**config.mk**
```make
export PLATFORM = ihp-sg13g2
export DESIGN_NAME = hcordic_iter_engine
export DESIGN_NICKNAME = d
export VERILOG_FILES = /design/src/rtl/hcordic_pkg.sv /design/src/rtl/hcordic_iter_engine_step_unit.sv /design/src/rtl/hcordic_iter_engine.sv
export SDC_FILE = /design/constraint.sdc
export NUM_CORES = 1
export LEC_CHECK = 0
export BUFFER_PORTS_ARGS = -buffer_cell sg13g2_buf_2
export CAP_MARGIN = 20
export CORE_UTILIZATION = 40
export CTS_CLUSTER_DIAMETER = 200
export DETAILED_ROUTE_END_ITERATION = 16
export PLACE_DENSITY = 0.68
export SYNTH_ARGS = -nofsm -noshare
export SYNTH_HDL_FRONTEND = slang
export SYNTH_SLANG_ARGS = --single-unit
```
**constraint.sdc**
```tcl
create_clock -name clk -period 3.95 [get_ports clk]
set_input_delay 0.5925 -clock clk [delete_from_list [all_inputs] [get_ports clk]]
set_output_delay 0.5925 -clock clk [all_outputs]
set_load 0.005 [all_outputs]
```
**src/rtl/hcordic_pkg.sv**
```systemverilog
// Shared constants, types and helpers for the iterative hyperbolic CORDIC engine.
// Angle and limit constants are kept at 32 fraction bits and truncated by the user.
package hcordic_pkg;

  localparam int unsigned DEF_INT_WIDTH = 3;
  localparam int unsigned DEF_FRA_WIDTH = 12;
  localparam int unsigned DEF_N_ITER    = 14;
  localparam int unsigned IDX_W         = 6;
  localparam int unsigned ATANH_FW      = 32;

  // 1.118, the hyperbolic rotation convergence bound
  localparam logic [63:0] CONV_LIMIT = 64'd4801773436;

  localparam logic [31:0] ATANH_TABLE [1:40] = '{
    32'h8C9F53D5, 32'h4162BBEA, 32'h202B1239, 32'h1005588A,
    32'h0800AAC4, 32'h04001556, 32'h020002AA, 32'h01000055,
    32'h0080000A, 32'h00400001, 32'h00200000, 32'h00100000,
    32'h00080000, 32'h00040000, 32'h00020000, 32'h00010000,
    32'h00008000, 32'h00004000, 32'h00002000, 32'h00001000,
    32'h00000800, 32'h00000400, 32'h00000200, 32'h00000100,
    32'h00000080, 32'h00000040, 32'h00000020, 32'h00000010,
    32'h00000008, 32'h00000004, 32'h00000002, 32'h00000001,
    32'h00000000, 32'h00000000, 32'h00000000, 32'h00000000,
    32'h00000000, 32'h00000000, 32'h00000000, 32'h00000000
  };

  typedef enum logic {ROTATE = 1'b0, VECTOR = 1'b1} cordic_mode_e;

  typedef enum logic [1:0] {
    IDLE = 2'd0,
    ITER = 2'd1,
    DONE = 2'd2
  } fsm_state_e;

  function automatic logic is_repeat_idx(input logic [IDX_W-1:0] i);
    return (i == IDX_W'(4)) || (i == IDX_W'(13)) || (i == IDX_W'(40));
  endfunction

  function automatic int unsigned steps_for(input int unsigned n);
    return n + ((n >= 32'd4)  ? 32'd1 : 32'd0)
             + ((n >= 32'd13) ? 32'd1 : 32'd0)
             + ((n >= 32'd40) ? 32'd1 : 32'd0);
  endfunction

  function automatic logic [31:0] atanh_raw(input logic [IDX_W-1:0] i);
    if ((i >= IDX_W'(1)) && (i <= IDX_W'(40))) return ATANH_TABLE[i];
    return 32'd0;
  endfunction

endpackage

```
**src/rtl/hcordic_iter_engine_step_unit.sv**
```systemverilog
// One combinational hyperbolic micro-rotation; shifts truncate toward -inf.
module hcordic_step_unit
  import hcordic_pkg::*;
#(
  parameter  int unsigned INT_WIDTH = DEF_INT_WIDTH,
  parameter  int unsigned FRA_WIDTH = DEF_FRA_WIDTH,
  localparam int unsigned DWIDTH    = 1 + INT_WIDTH + FRA_WIDTH
) (
  input  logic [DWIDTH-1:0] x_i,
  input  logic [DWIDTH-1:0] y_i,
  input  logic [DWIDTH-1:0] z_i,
  input  logic [IDX_W-1:0]  idx_i,
  input  cordic_mode_e      mode_i,
  output logic [DWIDTH-1:0] x_o,
  output logic [DWIDTH-1:0] y_o,
  output logic [DWIDTH-1:0] z_o
);

  logic signed [DWIDTH-1:0] xsh, ysh;
  logic [DWIDTH-1:0]        ang;
  logic                     d_pos;

  assign xsh = $signed(x_i) >>> idx_i;
  assign ysh = $signed(y_i) >>> idx_i;
  assign ang = DWIDTH'(atanh_raw(idx_i) >> (ATANH_FW - FRA_WIDTH));

  // Rotation drives z toward 0, vectoring drives y toward 0
  assign d_pos = (mode_i == ROTATE) ? ~z_i[DWIDTH-1] : y_i[DWIDTH-1];

  assign x_o = d_pos ? (x_i + $unsigned(ysh)) : (x_i - $unsigned(ysh));
  assign y_o = d_pos ? (y_i + $unsigned(xsh)) : (y_i - $unsigned(xsh));
  assign z_o = d_pos ? (z_i - ang) : (z_i + ang);

endmodule

```
**src/rtl/hcordic_iter_engine.sv**
```systemverilog
// Iterative hyperbolic CORDIC: one micro-rotation per clock with repeat steps,
// valid/ready on both sides and a rotation-mode range flag.
module hcordic_iter_engine
  import hcordic_pkg::*;
#(
  parameter  int unsigned INT_WIDTH = DEF_INT_WIDTH,
  parameter  int unsigned FRA_WIDTH = DEF_FRA_WIDTH,
  parameter  int unsigned N_ITER    = DEF_N_ITER,
  localparam int unsigned DWIDTH    = 1 + INT_WIDTH + FRA_WIDTH
) (
  input  logic              clk,
  input  logic              rst,
  input  logic              in_valid,
  output logic              in_ready,
  input  logic              in_mode,
  input  logic [DWIDTH-1:0] x_in,
  input  logic [DWIDTH-1:0] y_in,
  input  logic [DWIDTH-1:0] z_in,
  output logic              out_valid,
  input  logic              out_ready,
  output logic [DWIDTH-1:0] x_out,
  output logic [DWIDTH-1:0] y_out,
  output logic [DWIDTH-1:0] z_out,
  output logic              out_range_err
);

  localparam int unsigned   AW        = DWIDTH + 1;
  localparam logic [AW-1:0] RANGE_LIM = AW'(CONV_LIMIT >> (ATANH_FW - FRA_WIDTH));

  fsm_state_e        state_q, state_d;
  cordic_mode_e      mode_q, mode_d;
  logic [IDX_W-1:0]  idx_q, idx_d;
  logic              rep_q, rep_d;
  logic [DWIDTH-1:0] x_q, x_d, y_q, y_d, z_q, z_d;
  logic [DWIDTH-1:0] xo_q, xo_d, yo_q, yo_d, zo_q, zo_d;
  logic              err_q, err_d;

  logic [DWIDTH-1:0] x_nx, y_nx, z_nx;
  logic [AW-1:0]     z_ext, z_abs;
  logic              accept;

  hcordic_step_unit #(
    .INT_WIDTH (INT_WIDTH),
    .FRA_WIDTH (FRA_WIDTH)
  ) u_step (
    .x_i    (x_q),
    .y_i    (y_q),
    .z_i    (z_q),
    .idx_i  (idx_q),
    .mode_i (mode_q),
    .x_o    (x_nx),
    .y_o    (y_nx),
    .z_o    (z_nx)
  );

  // Magnitude in one extra bit so the most negative operand does not wrap
  assign z_ext = {z_in[DWIDTH-1], z_in};
  assign z_abs = z_in[DWIDTH-1] ? (AW'(0) - z_ext) : z_ext;

  assign in_ready      = (state_q == IDLE) | ((state_q == DONE) & out_ready);
  assign accept        = in_valid & in_ready;
  assign out_valid     = (state_q == DONE);
  assign x_out         = xo_q;
  assign y_out         = yo_q;
  assign z_out         = zo_q;
  assign out_range_err = err_q;

  always_ff @(posedge clk or posedge rst) begin
    if (rst) begin
      state_q <= IDLE;
      mode_q  <= ROTATE;
      idx_q   <= '0;
      rep_q   <= 1'b0;
      x_q     <= '0;
      y_q     <= '0;
      z_q     <= '0;
      xo_q    <= '0;
      yo_q    <= '0;
      zo_q    <= '0;
      err_q   <= 1'b0;
    end else begin
      state_q <= state_d;
      mode_q  <= mode_d;
      idx_q   <= idx_d;
      rep_q   <= rep_d;
      x_q     <= x_d;
      y_q     <= y_d;
      z_q     <= z_d;
      xo_q    <= xo_d;
      yo_q    <= yo_d;
      zo_q    <= zo_d;
      err_q   <= err_d;
    end
  end

  always_comb begin
    state_d = state_q;
    mode_d  = mode_q;
    idx_d   = idx_q;
    rep_d   = rep_q;
    x_d     = x_q;
    y_d     = y_q;
    z_d     = z_q;
    xo_d    = xo_q;
    yo_d    = yo_q;
    zo_d    = zo_q;
    err_d   = err_q;

    case (state_q)
      IDLE: ;
      ITER: begin
        x_d = x_nx;
        y_d = y_nx;
        z_d = z_nx;
        if (is_repeat_idx(idx_q) && !rep_q) begin
          rep_d = 1'b1;
        end else begin
          rep_d = 1'b0;
          idx_d = idx_q + IDX_W'(1);
          if (idx_q == IDX_W'(N_ITER)) begin
            state_d = DONE;
            xo_d    = x_nx;
            yo_d    = y_nx;
            zo_d    = z_nx;
          end
        end
      end
      DONE: begin
        if (out_ready) begin
          state_d = IDLE;
          err_d   = 1'b0;
        end
      end
      default: state_d = IDLE;
    endcase

    // Acceptance overrides a simultaneous pop so DONE can go straight to ITER
    if (accept) begin
      state_d = ITER;
      mode_d  = cordic_mode_e'(in_mode);
      idx_d   = IDX_W'(1);
      rep_d   = 1'b0;
      x_d     = x_in;
      y_d     = y_in;
      z_d     = z_in;
      err_d   = (cordic_mode_e'(in_mode) == ROTATE) && (z_abs > RANGE_LIM);
    end
  end

endmodule
```
**ihp-sg13g2_excerpts/config.mk**
```make
# From ihp-sg13g2/config.mk (excerpt)
# A value set with ?= is a default, which the design's own settings replace.
export DONT_USE_CELLS += \
sg13g2_lgcp_1 \
sg13g2_sighold \
sg13g2_slgcp_1 \
sg13g2_dfrbp_2
export CORE_MARGIN ?= 17.5
export PLACE_DENSITY ?= 0.65
export MIN_ROUTING_LAYER    ?= Metal2
export MAX_ROUTING_LAYER    ?= Metal5
```
**ihp-sg13g2_excerpts/tech.lef**
```lef
# From ihp-sg13g2/lef/sg13g2_tech.lef (excerpt)
LAYER Metal2
  TYPE ROUTING ;
  DIRECTION VERTICAL ;
  PITCH 0.48 ;
  WIDTH 0.20 ;
END Metal2
LAYER Metal3
  TYPE ROUTING ;
  DIRECTION HORIZONTAL ;
  PITCH 0.42 ;
  WIDTH 0.20 ;
END Metal3
LAYER Metal4
  TYPE ROUTING ;
  DIRECTION VERTICAL ;
  PITCH 0.48 ;
  WIDTH 0.20 ;
END Metal4
LAYER Metal5
  TYPE ROUTING ;
  DIRECTION HORIZONTAL ;
  PITCH 0.42 ;
  WIDTH 0.20 ;
END Metal5
# From ihp-sg13g2/lef/sg13g2_stdcell.lef (excerpt)
SITE CoreSite
  CLASS CORE ;
  SIZE 0.48 BY 3.78 ;
END CoreSite
```
**ihp-sg13g2_excerpts/setRC.tcl**
```tcl
# From ihp-sg13g2/setRC.tcl (excerpt)
# kohm/um and pF/um, for estimates until the routed wires are extracted.
set_layer_rc -layer Metal2 -resistance 2.53519E-03 -capacitance 1.69121E-04
set_layer_rc -layer Metal3 -resistance 1.54329E-03 -capacitance 1.82832E-04
set_layer_rc -layer Metal4 -resistance 6.31424E-04 -capacitance 1.66454E-04
set_layer_rc -layer Metal5 -resistance 6.84051E-04 -capacitance 8.57431E-05
set_wire_rc -signal -resistance 2.07259E-03 -capacitance 1.73072E-04
set_wire_rc -clock -resistance 2.48603E-03 -capacitance 1.44812E-04
```
**ihp-sg13g2_excerpts/cells.lib**
```liberty
/* Excerpt of the cell library that the flow read, with its values unchanged. It holds, for a
   selection of cell families, the type with the most instances after synthesis of run 1. Some cells
   of the worst setup path after layout of run 1 are included. Delay tables are given for some arcs
   of that path. Everything else is left out. */
/* ihp-sg13g2/lib/sg13g2_stdcell_typ_1p20V_25C.lib */
library (sg13g2_stdcell_typ_1p20V_25C) {
  delay_model : table_lookup;
  capacitive_load_unit (1,pf);
  leakage_power_unit : "1pW";
  time_unit : "1ns";
  voltage_unit : "1V";
  nom_temperature : 25;
  nom_voltage : 1.2;
  operating_conditions (sg13g2_stdcell_typ_1p20V_25C) {
    process : 1;
    temperature : 25;
    voltage : 1.2;
  }
  lu_table_template (TIMING_DELAY_7x7ds1) {
    variable_1 : input_net_transition;
    variable_2 : total_output_net_capacitance;
  }
  cell (sg13g2_buf_1) {
    area : 7.2576;
    cell_leakage_power : 110.317;
    pin (X) {
      direction : "output";
      function : "A";
    }
    pin (A) {
      direction : "input";
      capacitance : 0.00226339;
    }
  }
  cell (sg13g2_dfrbpq_1) {
    area : 48.9888;
    cell_leakage_power : 510.516;
    pin (Q) {
      direction : "output";
      function : "IQ";
    }
    pin (CLK) {
      direction : "input";
      capacitance : 0.00276968;
    }
    pin (D) {
      direction : "input";
      capacitance : 0.00141962;
    }
    pin (RESET_B) {
      direction : "input";
      capacitance : 0.00508666;
    }
    ff (IQ,IQN) {
      clear : "RESET_B'";
      clocked_on : "CLK";
      next_state : "D";
    }
  }
  cell (sg13g2_nand2_1) {
    area : 7.2576;
    cell_leakage_power : 81.2456;
    pin (Y) {
      direction : "output";
      function : "!(A*B)";
    }
    pin (A) {
      direction : "input";
      capacitance : 0.00288593;
    }
    pin (B) {
      direction : "input";
      capacitance : 0.00297812;
    }
  }
  cell (sg13g2_nor2_1) {
    area : 7.2576;
    cell_leakage_power : 82.9235;
    pin (Y) {
      direction : "output";
      function : "!(A+B)";
    }
    pin (A) {
      direction : "input";
      capacitance : 0.00304068;
    }
    pin (B) {
      direction : "input";
      capacitance : 0.00291906;
    }
  }
  cell (sg13g2_nor3_2) {
    area : 16.3296;
    pin (Y) {
      direction : "output";
      function : "!(A+B+C)";
      timing () {
        related_pin : "A";
        timing_sense : negative_unate;
        timing_type : combinational;
        cell_rise (TIMING_DELAY_7x7ds1) {
          index_1 ("0.0186, 0.0966, 0.174, 0.3294, 0.6408, 1.263, 2.5074");
          index_2 ("0.001, 0.0468, 0.078, 0.1296, 0.216, 0.36, 0.6");
          values ( \
            "0.0698204, 0.274513, 0.411829, 0.638429, 1.01783, 1.65016, 2.70379", \
            "0.0948904, 0.301871, 0.439684, 0.66699, 1.04692, 1.67923, 2.73304", \
            "0.109775, 0.323608, 0.461461, 0.688967, 1.06903, 1.70201, 2.75691", \
            "0.128533, 0.362803, 0.502901, 0.731004, 1.11134, 1.74478, 2.79978", \
            "0.149125, 0.428172, 0.57874, 0.814054, 1.19694, 1.83053, 2.88534", \
            "0.168562, 0.527175, 0.698296, 0.957682, 1.35908, 2.00138, 3.05584", \
            "0.199321, 0.666973, 0.881741, 1.18385, 1.63132, 2.31513, 3.39595" \
          );
        }
      }
    }
    pin (A) {
      direction : "input";
      capacitance : 0.00575969;
    }
    pin (B) {
      direction : "input";
      capacitance : 0.0057518;
    }
    pin (C) {
      direction : "input";
      capacitance : 0.00557185;
    }
  }
  cell (sg13g2_o21ai_1) {
    area : 9.072;
    cell_leakage_power : 126.64;
    pin (Y) {
      direction : "output";
      function : "!((A1+A2)*B1)";
      timing () {
        related_pin : "A2";
        timing_sense : negative_unate;
        timing_type : combinational;
        cell_fall (TIMING_DELAY_7x7ds1) {
          index_1 ("0.0186, 0.0966, 0.174, 0.3294, 0.6408, 1.263, 2.5074");
          index_2 ("0.001, 0.0234, 0.039, 0.0648, 0.108, 0.18, 0.3");
          values ( \
            "0.0393224, 0.133673, 0.19786, 0.304057, 0.481726, 0.777599, 1.27088", \
            "0.0625656, 0.168741, 0.233757, 0.340186, 0.518086, 0.81456, 1.30742", \
            "0.0752713, 0.197652, 0.26575, 0.373535, 0.551716, 0.848064, 1.34173", \
            "0.0903018, 0.244209, 0.320506, 0.435625, 0.617644, 0.914489, 1.40805", \
            "0.105905, 0.314431, 0.408094, 0.540585, 0.739224, 1.04678, 1.54334", \
            "0.119384, 0.412472, 0.536391, 0.703169, 0.938571, 1.28172, 1.80436", \
            "0.127418, 0.532428, 0.707497, 0.935265, 1.23622, 1.65535, 2.25106" \
          );
        }
      }
    }
    pin (A1) {
      direction : "input";
      capacitance : 0.00337155;
    }
    pin (A2) {
      direction : "input";
      capacitance : 0.0033406;
    }
    pin (B1) {
      direction : "input";
      capacitance : 0.00320963;
    }
  }
}
```
; Word-level counts from Yosys, hierarchy flattened
; Memories as Yosys holds them, arrays and structs flattened.
; Index checks and enable logic that the tools add are counted.
[totals]
ff_bits = 107
rom_bits = 2048
inputBits = 53
output_inout_bits = 51
wordCells = 88
mem_count = 1
[classes]
addsub = 8
magnitude_cmp = 4
eq_ne = 11
shift = 2
muxes = 30
bitwise = 7
reduce_logical = 14
[mem_list]
columns = name, depth, word_bits, read_ports, rd_clocked_by_memory_dff, wr, line_no
row1 = (name not given), 64, 32, 1, 0, 0, hcordic_pkg.sv:46  ; if ((i >= IDX_W'(1)) && (i <= IDX_W'(40))) return ATANH_TABLE[i];
[op_table]
columns = op, count
row1 = $mux W16, 9
row2 = $mux W32, 4
row3 = $add A16 B16 Y16, 2
row4 = $sshr A16 B6 Y16, 2
row5 = $sub A16 B16 Y16, 2
row6 = $mux W6, 3
row7 = $gt A17 B13 Y1 const B, 1
row8 = $mux W17, 1
row9 = $sub A1 B16 Y17 const A, 1
row10 = $add A16 B12 Y16, 1
row11 = $sub A16 B12 Y16, 1
row12 = $eq A6 B4 Y1 const B, 2
row13 = $mux W1, 8
row14 = $mux W2, 4
row15 = $ge A7 B7 Y1 const B, 1
row16 = $not A6 Y7, 1
row17 = $add A6 B1 Y6 const B, 1
row18 = $eq A6 B3 Y1 const B, 1
row19 = $eq A6 B6 Y1 const B, 1
row20 = $ge A6 B1 Y1 const B, 1
row21 = $le A6 B6 Y1 const B, 1
row22 = $ne A3 B3 Y1 const B, 2
row23 = $pmux W2 S3, 1
row24 = $reduce_bool A2 Y1, 3
row25 = 14 further kinds, 22

; Depth between registers and ports, before layout
; Gate-level depths: netlist of run 1.
[logic_depth]
word_depth = 10
ltp_mapped = 24
ltp_nobuf = 18

; Modules after synthesis
; From an unflattened synthesis of run 1, not the netlist that was laid out.
[hier_totals]
hier_cells = 1391
hier_area_um2 = 19150.5
[by_module_without_submodules]
columns = mod, instances, cells_each, area_per_inst_um2
row1 = hcordic_step_unit, 1, 996, 10764.4
row2 = hcordic_iter_engine, 1, 395, 8386.1

; Worst setup path before layout of run 1
; Ideal clock, no wire load.
[synth_timing]
path_type = reg-to-reg
startpoint = reg idx_q[0]
endpoint = reg y_q[14]
setup_ns = 0.118
arrival_ns = 3.002
required_time_ns = 3.832
setup_slack_ns = 0.830
stages_incl_launch_ff = 23
n_path_buf = 4
synth_period_minus_slack_ns = 3.120
path_cell_list = dfrbpq_1 -> buf_16 -> buf_8 -> buf_8 -> mux4_1 -> mux2_1 -> a22oi_1 -> nand2b_2 -> nor4_1 -> a21oi_1 -> xnor2_1 -> nor2_1 -> nor2_1 -> a221oi_1 -> a21oi_2 -> o21ai_1 -> a221oi_1 -> buf_4 -> nor4_1 -> nor3_2 -> xnor2_1 -> mux2_1 -> nand2_1
[synth_via]
elab_chain_len = 5
word_cells_on_any_way = 6
cone_classes = add/sub (2) / shift (1) / mux (3)
[synth_rtl]
columns = element, line_no
row1 = from (decl), hcordic_iter_engine.sv:32  ; logic [IDX_W-1:0] idx_q, idx_d;
row2 = from (signal assigned), hcordic_iter_engine.sv:84  ; idx_q <= idx_d;
row3 = $sshr A16 B6 Y16 *, hcordic_iter_engine_step_unit.sv:23  ; assign xsh = $signed(x_i) >>> idx_i;
row4 = $sub A16 B16 Y16 / $add A16 B16 Y16 (equally long branches), hcordic_iter_engine_step_unit.sv:31  ; assign y_o = d_pos ? (y_i + $unsigned(xsh)) : (y_i - $unsigned(xsh));
row5 = $mux W16 *, hcordic_iter_engine_step_unit.sv:31
row6 = $mux W16 *, hcordic_iter_engine.sv:109  ; case (state_q)
row7 = $mux W16 *, hcordic_iter_engine.sv:138  ; if (accept) begin
row8 = to (signal assigned), hcordic_iter_engine.sv:87  ; y_q <= y_d;
row9 = to (decl), hcordic_iter_engine.sv:34  ; logic [DWIDTH-1:0] x_q, x_d, y_q, y_d, z_q, z_d;
; Mark *: on every way between the ends. The rest lies on a longest branch, timed or not. The select of a mux whose other input is x is not followed.
; A chain may end at the register's enable or synchronous reset.

; Worst setup path after layout of run 1
; Ends and elaborated chain as after synthesis.

; Use of the excerpt's cells after synthesis of run 1
[synth_cells_by_type]
columns = cell_type, count, area_um2
row1 = o21ai_1, 171, 1551.3
row2 = nand2_1, 168, 1219.3
row3 = dfrbpq_1, 107, 5241.8
row4 = nor2_1, 103, 747.5
row5 = buf_1, 98, 711.2
row6 = nor3_2, 4, 65.3
row7 = types not in the excerpt (32), 755, 8930.0
row8 = all cells, 1406, 18466.5

; Worst setup path after layout of run 1, arc by arc
; Extracted parasitics: loads include the wires, and delays are computed at the effective capacitance, not at the whole load.
[layout_path_start]
path_type = reg-to-reg
launch_clk_at_ns = 0.3009
[layout_arcs]
columns = cell_type, pins, edges, input_wire_delay_ns, input_transition_ns, fanout, load_cap_pF, cell_delay_ns, out_arrival_ns
row1 = dfrbpq_1, CLK->Q, rise->rise, 0.0000, 0.0310, 6, 0.0360, 0.2622, 0.5631
row2 = buf_2, A->X, rise->rise, 0.0009, 0.1513, 8, 0.0419, 0.1747, 0.7387
row3 = buf_1, A->X, rise->rise, 0.0005, 0.0958, 3, 0.0242, 0.1511, 0.8904
row4 = mux4_1, S0->X, rise->fall, 0.0002, 0.1052, 2, 0.0130, 0.2803, 1.1709
row5 = nand3_1, C->Y, fall->rise, 0.0002, 0.0686, 1, 0.0079, 0.0734, 1.2444
row6 = o21ai_1, B1->Y, rise->fall, 0.0001, 0.0664, 1, 0.0094, 0.0829, 1.3275
row7 = a221oi_1, C1->Y, fall->rise, 0.0001, 0.0866, 4, 0.0144, 0.1878, 1.5154
row8 = buf_1, A->X, rise->rise, 0.0001, 0.2410, 8, 0.0336, 0.2129, 1.7284
row9 = a221oi_1, A2->Y, rise->fall, 0.0001, 0.1435, 2, 0.0094, 0.1440, 1.8725
row10 = a221oi_1, B1->Y, fall->rise, 0.0001, 0.1159, 1, 0.0049, 0.1628, 2.0355
row11 = o21ai_1, B1->Y, rise->fall, 0.0000, 0.1318, 2, 0.0102, 0.1073, 2.1428
row12 = or4_1, C->X, fall->fall, 0.0001, 0.0862, 2, 0.0080, 0.2157, 2.3586
row13 = a21oi_1, A1->Y, fall->rise, 0.0001, 0.0567, 3, 0.0117, 0.1237, 2.4824
row14 = a221oi_1, A1->Y, rise->fall, 0.0002, 0.1238, 1, 0.0050, 0.1158, 2.5984
row15 = buf_2, A->X, fall->fall, 0.0000, 0.0920, 3, 0.0153, 0.1147, 2.7131
row16 = nor2_1, A->Y, fall->rise, 0.0002, 0.0371, 2, 0.0080, 0.0888, 2.8021
row17 = o21ai_1, A2->Y, rise->fall, 0.0000, 0.1000, 3, 0.0129, 0.1196, 2.9218
row18 = a221oi_1, A2->Y, fall->rise, 0.0002, 0.0941, 1, 0.0038, 0.1733, 3.0952
row19 = buf_2, A->X, rise->rise, 0.0000, 0.1168, 5, 0.0206, 0.1303, 3.2256
row20 = nor4_1, C->Y, rise->fall, 0.0003, 0.0544, 1, 0.0073, 0.0595, 3.2854
row21 = nor3_2, A->Y, fall->rise, 0.0001, 0.0610, 5, 0.0262, 0.1967, 3.4822
row22 = xnor2_1, B->Y, rise->rise, 0.0002, 0.1953, 2, 0.0117, 0.1740, 3.6564
row23 = mux2_1, S->X, rise->fall, 0.0000, 0.1738, 1, 0.0040, 0.2020, 3.8584
row24 = nand2_1, A->Y, fall->rise, 0.0000, 0.0389, 1, 0.0019, 0.0311, 3.8895
[layout_capture]
arrival_ns = 3.8895
required_time_ns = 4.1407
setup_slack_ns = 0.2512

==> impl_metrics.toml, run 1 <==
[min_path]
hold_class = "flip-flop to flip-flop"

[clock_network]
clk_pin_slew_ps = 30
numCtsBuffers = 17
insertion_delay_ps = 310
cts_root_buf = "buf_8"
cts_tree = "built"
numClockSinks = 107
clockBufferDepth = 2
htreeDepth = 4

[synthesis]
syn_area_um2 = 18500
postSynthAreaPerCell_um2 = 13.1
synth_flop_cell = "dfrbpq_1"
ys_seq_elements = 107
ys_top_cells_by_area = "dfrbpq_1, o21ai_1, nand2_1, xnor2_1, nor2_1"
synth_top_area_share_pct = 28.4
synth_common_cells = "o21ai_1, nand2_1, dfrbpq_1"
yosys_warnings = 1
yosysMostFrequentCell = "o21ai_1"
synthesis.nets = 1459
synth.distinct_cells = 38
synth_top_area_cell = "dfrbpq_1"
ys_seq_area_share_pct = 28.4
synth_cells = 1406

[placement]
hpwlAfterDp_um = 35800
port_buffers = 103
gp_congestion = 0.553

[sta]
skew_ps = 8.16
setup_violations = 0
fmax_ghz = 0.270
slew_violations = 0
rsz0062_at_grt = "false"
drv_fanout = 1
setup_tns_ps = 0
worst_slew_pin_slew_ps = 453
fin_crit_ps = 3700
finalHoldViolCount = 0
relSlewSlack_pct = 81.9
period_share_pct = 93.6

[setup_path]
path_cells = "buf_2 > buf_1 > mux4_1 > nand3_1 > o21ai_1 > a221oi_1 > buf_1 > a221oi_1 > a221oi_1 > o21ai_1 > or4_1 > a21oi_1 > a221oi_1 > buf_2 > nor2_1 > o21ai_1 > a221oi_1 > buf_2 > nor4_1 > nor3_2 > xnor2_1 > mux2_1 > nand2_1"
cpMostUsedCell = "a221oi_1"
cpPeakStageDelay_ps = 280
worst_ep_required_time_ps = 4140
critPathSlowestCell = "mux4_1"
crit_type = "flip-flop to flip-flop"
cp_num_buf_inv = 5
end_kind = "flip-flop"
start_kind = "flip-flop"
critPathArrivalTime_ps = 3890
cp_top_family = "compound AO/OA/AOI/OAI gates"
path_max_fanout = 8

[global_routing]
grt_max_degree = 17
grt_overflow = 0
grt_pass1_vias = 10300
antenna_found_initial = 0
grt_usage_pct = 9.26
grt_pass1_wl_um = 68500

[flow_run]
drv_cap = 0

[route]
first_iter_violations = 622
ant_nets = 0
vias = 10600
routed_via_density = 6.80
drcViolationCount = 0
dr.pass1.iters = 5
wl_per_cell_um = 28.6
drt_wl_total_um = 44600

[die]
floorplan.initialDensity_pct = 40.7
core_area_um2 = 45400
die_area_um2 = 62400
n_tap_cell = 0
num_rows = 56
die_x_um = 250
pin_count = 104
dieHeight_um = 250

[finish]
fin_nets = 1608
multiInputGateArea_um2 = 11700
syn_to_final_growth_pct = 9.12
fillers = 2843
diodes = 0
seq_area_um2 = 5240
drive_gt1_share_pct = 9.44

[run_status]
violations = "fanout limit"
status = "finished with violations"
-- per-stage QoR --
step           hold WS, ps  util, %  setup WS [ps]  area (um^2)  instances
6_report               280     44.4            251        20200       1558
5_1_grt                298     44.4           8.19        20200       1558
4_1_cts                284     44.2            200        20100       1549
3_5_place_dp           275     42.5            192        19300       1527
3_3_place_gp           270     42.5            312        19300       1527
2_1_floorplan          270        -            830        18500       1406
-- layer usage --
layer   up-vias  routed length [um]  global-route usage (%)
Metal5        -                  29                       0
Metal4        6                2120                   0.438
Metal3      366               21100                    15.8
Metal2     4899               21400                    21.4
Metal1     5317                   -                       -
-- cell usage in the layout (no fill, tap or decap), types with 3 or more instances in the layout --
cell / count
mux2_1: 36
or3_1: 9
buf_2: 115
or2_1: 23
nand3b_1: 6
a21oi_1: 71
and4_1: 5
nor2b_1: 20
nand4_1: 12
inv_1: 57
a221oi_1: 46
nor4_1: 16
nor2_2: 3
or4_1: 3
and2_1: 32
o21ai_1: 171
xnor2_1: 72
nor4_2: 3
nor2_1: 102
a21o_1: 27
nand3_1: 44
dfrbpq_1: 107
a22oi_1: 60
nor3_2: 4
and3_1: 10
xor2_1: 34
buf_16: 16
nand2b_1: 43
nand2_1: 168
nor3_1: 64
buf_1: 156
mux4_1: 17
-- cell families after synthesis --
group | Yosys count | share of synthesized area (%)
compound gates | 378 | 21.1
simple gates | 568 | 26.7
mux | 53 | 7.04
flops | 107 | 28.4
xor+xnor | 106 | 8.33
buf+inv | 194 | 8.46
-- tightest hold or removal path: cells and delay by family, from the launching register on --
family | cells | cell delay (ps)
DFF | 1 | 180
and+or+nand+nor | 1 | 30
AOI/OAI and AO/OA | 1 | 40
-- final cells by class --
class                   count  area share [%]
repair buffers            271            10.8
clock buffers              17            3.72
inverters                  53            1.44
clock inverters             5           0.135
multi-input cells        1105            57.9
flip-flops and latches    107            26.0
-- worst paths after layout --
check	slack [ps]	from	to	depth (start not counted)
max	250	idx_q[0]	y_q[14]	23
min	280	y_out[10]	y_out[10]	2
max reg2reg	250	idx_q[0]	y_q[14]	23
min reg2reg	280	y_out[10]	y_out[10]	2
max in group asynchronous	2340	rst	x_q[2]	6
min in group asynchronous	670	rst	z_out[5]	2
-- registers in the layout, indices dropped and copies added (netlist names) --
name,cells
y_q,16
x_q,16
state_q,2
z_out,16
z_q,16
rep_q,1
out_range_err,1
x_out,16
y_out,16
idx_q,6
mode_q,1
-- repair_timing --
item,CTS,global route
setup buffers,0,9
setup endpoints to repair,0,11
resized for setup,0,2
hold buffers,0,0
endpoints found under the hold margin,0,0
Power of run 1 is left out: the tool's default activity adds up to more than one toggle a clock period on the data nets, which glitch-free logic cannot reach.
==> inputs of run 2 (changes only) <==
CELL_PAD_IN_SITES_DETAIL_PLACEMENT = 0   (was default)
CELL_PAD_IN_SITES_GLOBAL_PLACEMENT = 1   (was default)
PLACE_DENSITY = 0.82   (was 0.68)
==> run 2 against run 1 <==
- the flow still finishes with violations (fanout limit)
- highest routed layer unchanged
- clock skew shrank 1.4 ps
- wire length grew 0.20%
- critical endpoint is now y_out[14]
- first-iteration DRC count grew 17%
- core utilization grew 0.12 points
- critical path depth shrank 2
- die area is the same
- flip-flop and latch count is the same
==> impl_metrics.toml, run 2 (same netlist as run 1, synthesis figures left out) <==
[setup_path]
path_cells = "buf_1 > buf_1 > nor2b_1 > a221oi_1 > o21ai_1 > a221oi_1 > buf_1 > or2_1 > a21o_1 > a221oi_1 > a22oi_1 > nand3_1 > a221oi_1 > a21oi_2 > o21ai_1 > a221oi_1 > nor4_1 > nor3_2 > xnor2_1 > xnor2_1 > o21ai_1"
start_kind = "flip-flop"
reg2reg_depth = 21
crit_type = "flip-flop to flip-flop"
cpPeakStageDelay_ps = 280
worst_ep_required_time_ps = 4130
cpMostUsedCell = "a221oi_1"
r2r-start = "idx_q[1]"
critPathSlowestCell = "a221oi_1"
critPathArrivalTime_ps = 3870
regToRegEndpoint = "y_out[14]"
path_max_fanout = 7
r2r_slack_ps = 260
end_kind = "flip-flop"

[sta]
drv_fanout = 1
setup_tns_ps = 0
rsz0062_at_grt = "false"
fin_crit_ps = 3690
worst_slew_pin_slew_ps = 423
relSlewSlack_pct = 83.1
fmax_ghz = 0.271
period_share_pct = 93.4
slew_violations = 0
finalHoldViolCount = 0
setup_violations = 0
skew_ps = 6.75
holdWs_ps = 280

[die]
core_area_um2 = 45400
die_x_um = 250
dieHeight_um = 250
num_rows = 56
pin_count = 104
die_area_um2 = 62400
floorplan.initialDensity_pct = 40.7
n_tap_cell = 0

[min_path]
hold_class = "flip-flop to flip-flop"
min_to = "y_out[5]"
min_delay_path_depth = 2
hold_start = "y_out[5]"

[route]
routed_via_density = 6.83
vias = 10700
first_iter_violations = 730
dr.pass1.iters = 5
drcViolationCount = 0
wl_per_cell_um = 28.7
drt_wl_total_um = 44700
ant_nets = 0

[clock_network]
clockBufferDepth = 2
numCtsBuffers = 17
cts_root_buf = "buf_8"
htreeDepth = 4
cts_hold_buf = 0
numClockSinks = 107
clk_pin_slew_ps = 30
cts_tree = "built"
insertion_delay_ps = 310

[global_routing]
grt_usage_pct = 9.36
grt_overflow = 0
grt_max_degree = 17
antenna_found_initial = 0
grt_pass1_wl_um = 69100
grt_pass1_vias = 10500

[finish]
final_common_cell = "o21ai_1"
drive_gt1_share_pct = 9.56
diodes = 0
fin_area_um2 = 20200
fin_util_pct = 44.5
fin_nets = 1609
final_cell_mix = "o21ai_1, nand2_1, buf_1"
syn_to_final_growth_pct = 9.40

[placement]
hpwlAfterDp_um = 36200
port_buffers = 103
gp_congestion = 0.540
post_dp_cell_area_um2 = 19400

[run_status]
violations = "fanout limit"
status = "finished with violations"

[flow_run]
drv_cap = 0
## run 2: cell types whose count changed in the layout (fill, tap and decap cells not counted), sizes merged
cell / change
buf: +1
## run 2: worst max-delay path: cells and delay by family, from the launching register on
kind | cells | cell delay (ps)
XOR/XNOR | 2 | 270
AO/OA/AOI/OAI | 11 | 1770
AND/OR/NAND/NOR | 5 | 700
flip-flops | 1 | 260
buffers and inverters | 3 | 570
## run 2: layout make-up
type                       instances  area [um^2]
clock buffer                      17          749
multi-input combinational       1105        11700
timing repair buffer             272         2210
fill                            2841        25200
sequential                       107         5240
inverter                          53          290
clock inverter                     5         27.2
## run 2: stage by stage
stage / setup slack, ps / instances
final: 261 / 1559
after global routing: 12.8 / 1559
after CTS: 212 / 1553
after detailed placement: 214 / 1531
after global placement: 294 / 1531
after floorplan: 830 / 1406
## run 2: layer usage
| layer | vias up | wire length [um] | track usage, % |
|---|---|---|---|
| Metal1 | 5314 | - | - |
| Metal2 | 4944 | 21300 | 21.8 |
| Metal3 | 387 | 20800 | 15.7 |
| Metal4 | 10 | 2590 | 0.605 |
| Metal5 | - | 31 | 0 |
## run 2: worst max path at each step
stage	start	to	slack, ps	cells after the start
floorplan	idx_q[0]	y_q[14]	830	22
global placement	idx_q[1]	x_out[15]	290	20
detailed placement	idx_q[0]	x_out[15]	210	21
CTS	idx_q[1]	x_q[15]	210	20
global route	idx_q[1]	y_out[14]	10	21
finish	idx_q[1]	y_out[14]	260	21
## run 2: repair_timing
item,4_1_cts,5_1_grt
setup buffers,0,6
resized for setup,0,4
setup endpoints to repair,0,8
Power of run 2 is left out for the same reason.
==> inputs of run 3 (changes only) <==
CTS_BUF_LIST = sg13g2_buf_16   (was default)
==> run 3 against run 2 <==
- the run still ends with fanout limit unresolved
- sequential share of layout area about the same
- critical path depth unchanged
- register-to-register slack lost 30 ps
- wire length about the same
- final cell count unchanged
- first-iteration DRC count decreased by 3.2%
- via count up 0.25%
- clock-buffer cell count did not move
- maximum frequency shrank 0.79%
- clock skew shrank 3.6 ps
- global-route usage about the same
- non-clock buffer count did not move
==> impl_metrics.toml, run 3 (same netlist as run 1, synthesis figures left out) <==
[sta]
skew_ps = 3.18
rsz0062_at_grt = "false"
fmax_ghz = 0.269
setup_violations = 0
setup_tns_ps = 0
relSlewSlack_pct = 82.9
fin_crit_ps = 3720
period_share_pct = 94.1
holdWs_ps = 279
worst_slew_pin_slew_ps = 430
finalHoldViolCount = 0
slew_violations = 0
drv_fanout = 1

[setup_path]
cp-startpoint = "idx_q[1]"
start_kind = "flip-flop"
endpoint = "y_out[14]"
path_max_fanout = 7
reg2reg_depth = 21
critPathArrivalTime_ps = 3810
end_kind = "flip-flop"
r2r-start = "idx_q[1]"
crit_type = "flip-flop to flip-flop"
r2r_slack_ps = 230
regToRegEndpoint = "y_out[14]"
worst_ep_required_time_ps = 4040

[finish]
fin_nets = 1609
syn_to_final_growth_pct = 9.52
multiInputGateArea_um2 = 11700
final_common_cell = "o21ai_1"
drive_gt1_share_pct = 9.56
fin_area_um2 = 20200
fillers = 2838
diodes = 0
seq_area_um2 = 5240
final_cell_mix = "o21ai_1, nand2_1, buf_1"

[run_status]
violations = "fanout limit"
status = "finished with violations"

[global_routing]
grt_overflow = 0
grt_pass1_wl_um = 69100
grt_pass1_vias = 10500
grt_usage_pct = 9.35
grt_max_degree = 17
antenna_found_initial = 0

[route]
drt_wl_total_um = 44700
wl_per_cell_um = 28.7
dr.pass1.iters = 5
first_iter_violations = 707
drcViolationCount = 0
routed_via_density = 6.85
vias = 10700
ant_nets = 0

[placement]
hpwlAfterDp_um = 36200
gp_congestion = 0.540
post_dp_cell_area_um2 = 19400
port_buffers = 103

[min_path]
hold_class = "flip-flop to flip-flop"

[clock_network]
numCtsBuffers = 17
cts_hold_buf = 0
cts_tree = "built"
insertion_delay_ps = 220
htreeDepth = 4
numClockSinks = 107
clk_pin_slew_ps = 30
clockBufferDepth = 2
cts_root_buf = "buf_16"

[die]
die_x_um = 250
n_tap_cell = 0
pin_count = 104
floorplan.initialDensity_pct = 40.7
die_area_um2 = 62400
num_rows = 56
core_area_um2 = 45400
dieHeight_um = 250

[flow_run]
drv_cap = 0
run 3: area by class of cell:
| cell class | instances | share of cell area (%) |
|---|---|---|
| Multi-Input combinational cell | 1105 | 57.8 |
| Sequential cell | 107 | 25.9 |
| Timing Repair Buffer | 272 | 10.9 |
| Clock buffer | 17 | 3.81 |
| Inverter | 53 | 1.44 |
| Clock inverter | 5 | 0.135 |
run 3: critical path, stage by stage, from the launching register on:
cell and delay [ps]:
dfrbpq_1 260, buf_1 180, buf_1 190, nor2b_1 120, a221oi_1 160, o21ai_1 160
a221oi_1 260, buf_1 200, or2_1 120, a21o_1 120, a221oi_1 80, a22oi_1 130
nand3_1 160, a221oi_1 280, a21oi_2 120, o21ai_1 180, a221oi_1 210, nor4_1 220
nor3_2 100, xnor2_1 130, xnor2_1 140, o21ai_1 90
run 3: repair_timing:
item                                    4_1_cts  5_1_grt
endpoints found under the setup margin        0        8
resized for setup                             0        4
setup buffers                                 0        6
run 3: stage by stage:
| stage | util [%] | instances | setup slack (ps) |
|---|---|---|---|
| finish | 44.5 | 1559 | 232 |
| global route | 44.5 | 1559 | 14.8 |
| CTS | 44.4 | 1553 | 213 |
| detailed placement | 42.6 | 1531 | 214 |
| global placement | 42.6 | 1531 | 294 |
| floorplan | - | 1406 | 830 |
run 3: metal layers:
layer / vias to the layer above / GRT usage, % / wire length [um]
Metal2: 4979 / 21.6 / 21200
Metal3: 377 / 15.6 / 20800
Metal4: 8 / 0.807 / 2700
Metal5: - / 0 / 34
Metal1: 5318 / - / -
run 3: how the worst min path moves through the flow:
stage	startpoint	end	slack [ps]	depth (start not counted)
final	y_out[5]	y_out[5]	280	2
after global routing	z_out[11]	z_out[11]	290	2
after CTS	y_out[5]	y_out[5]	280	2
after detailed placement	y_out[5]	y_out[5]	280	2
after global placement	y_out[5]	y_out[5]	270	2
after floorplan	z_out[8]	z_out[8]	270	2
Power of run 3 is left out for the same reason.
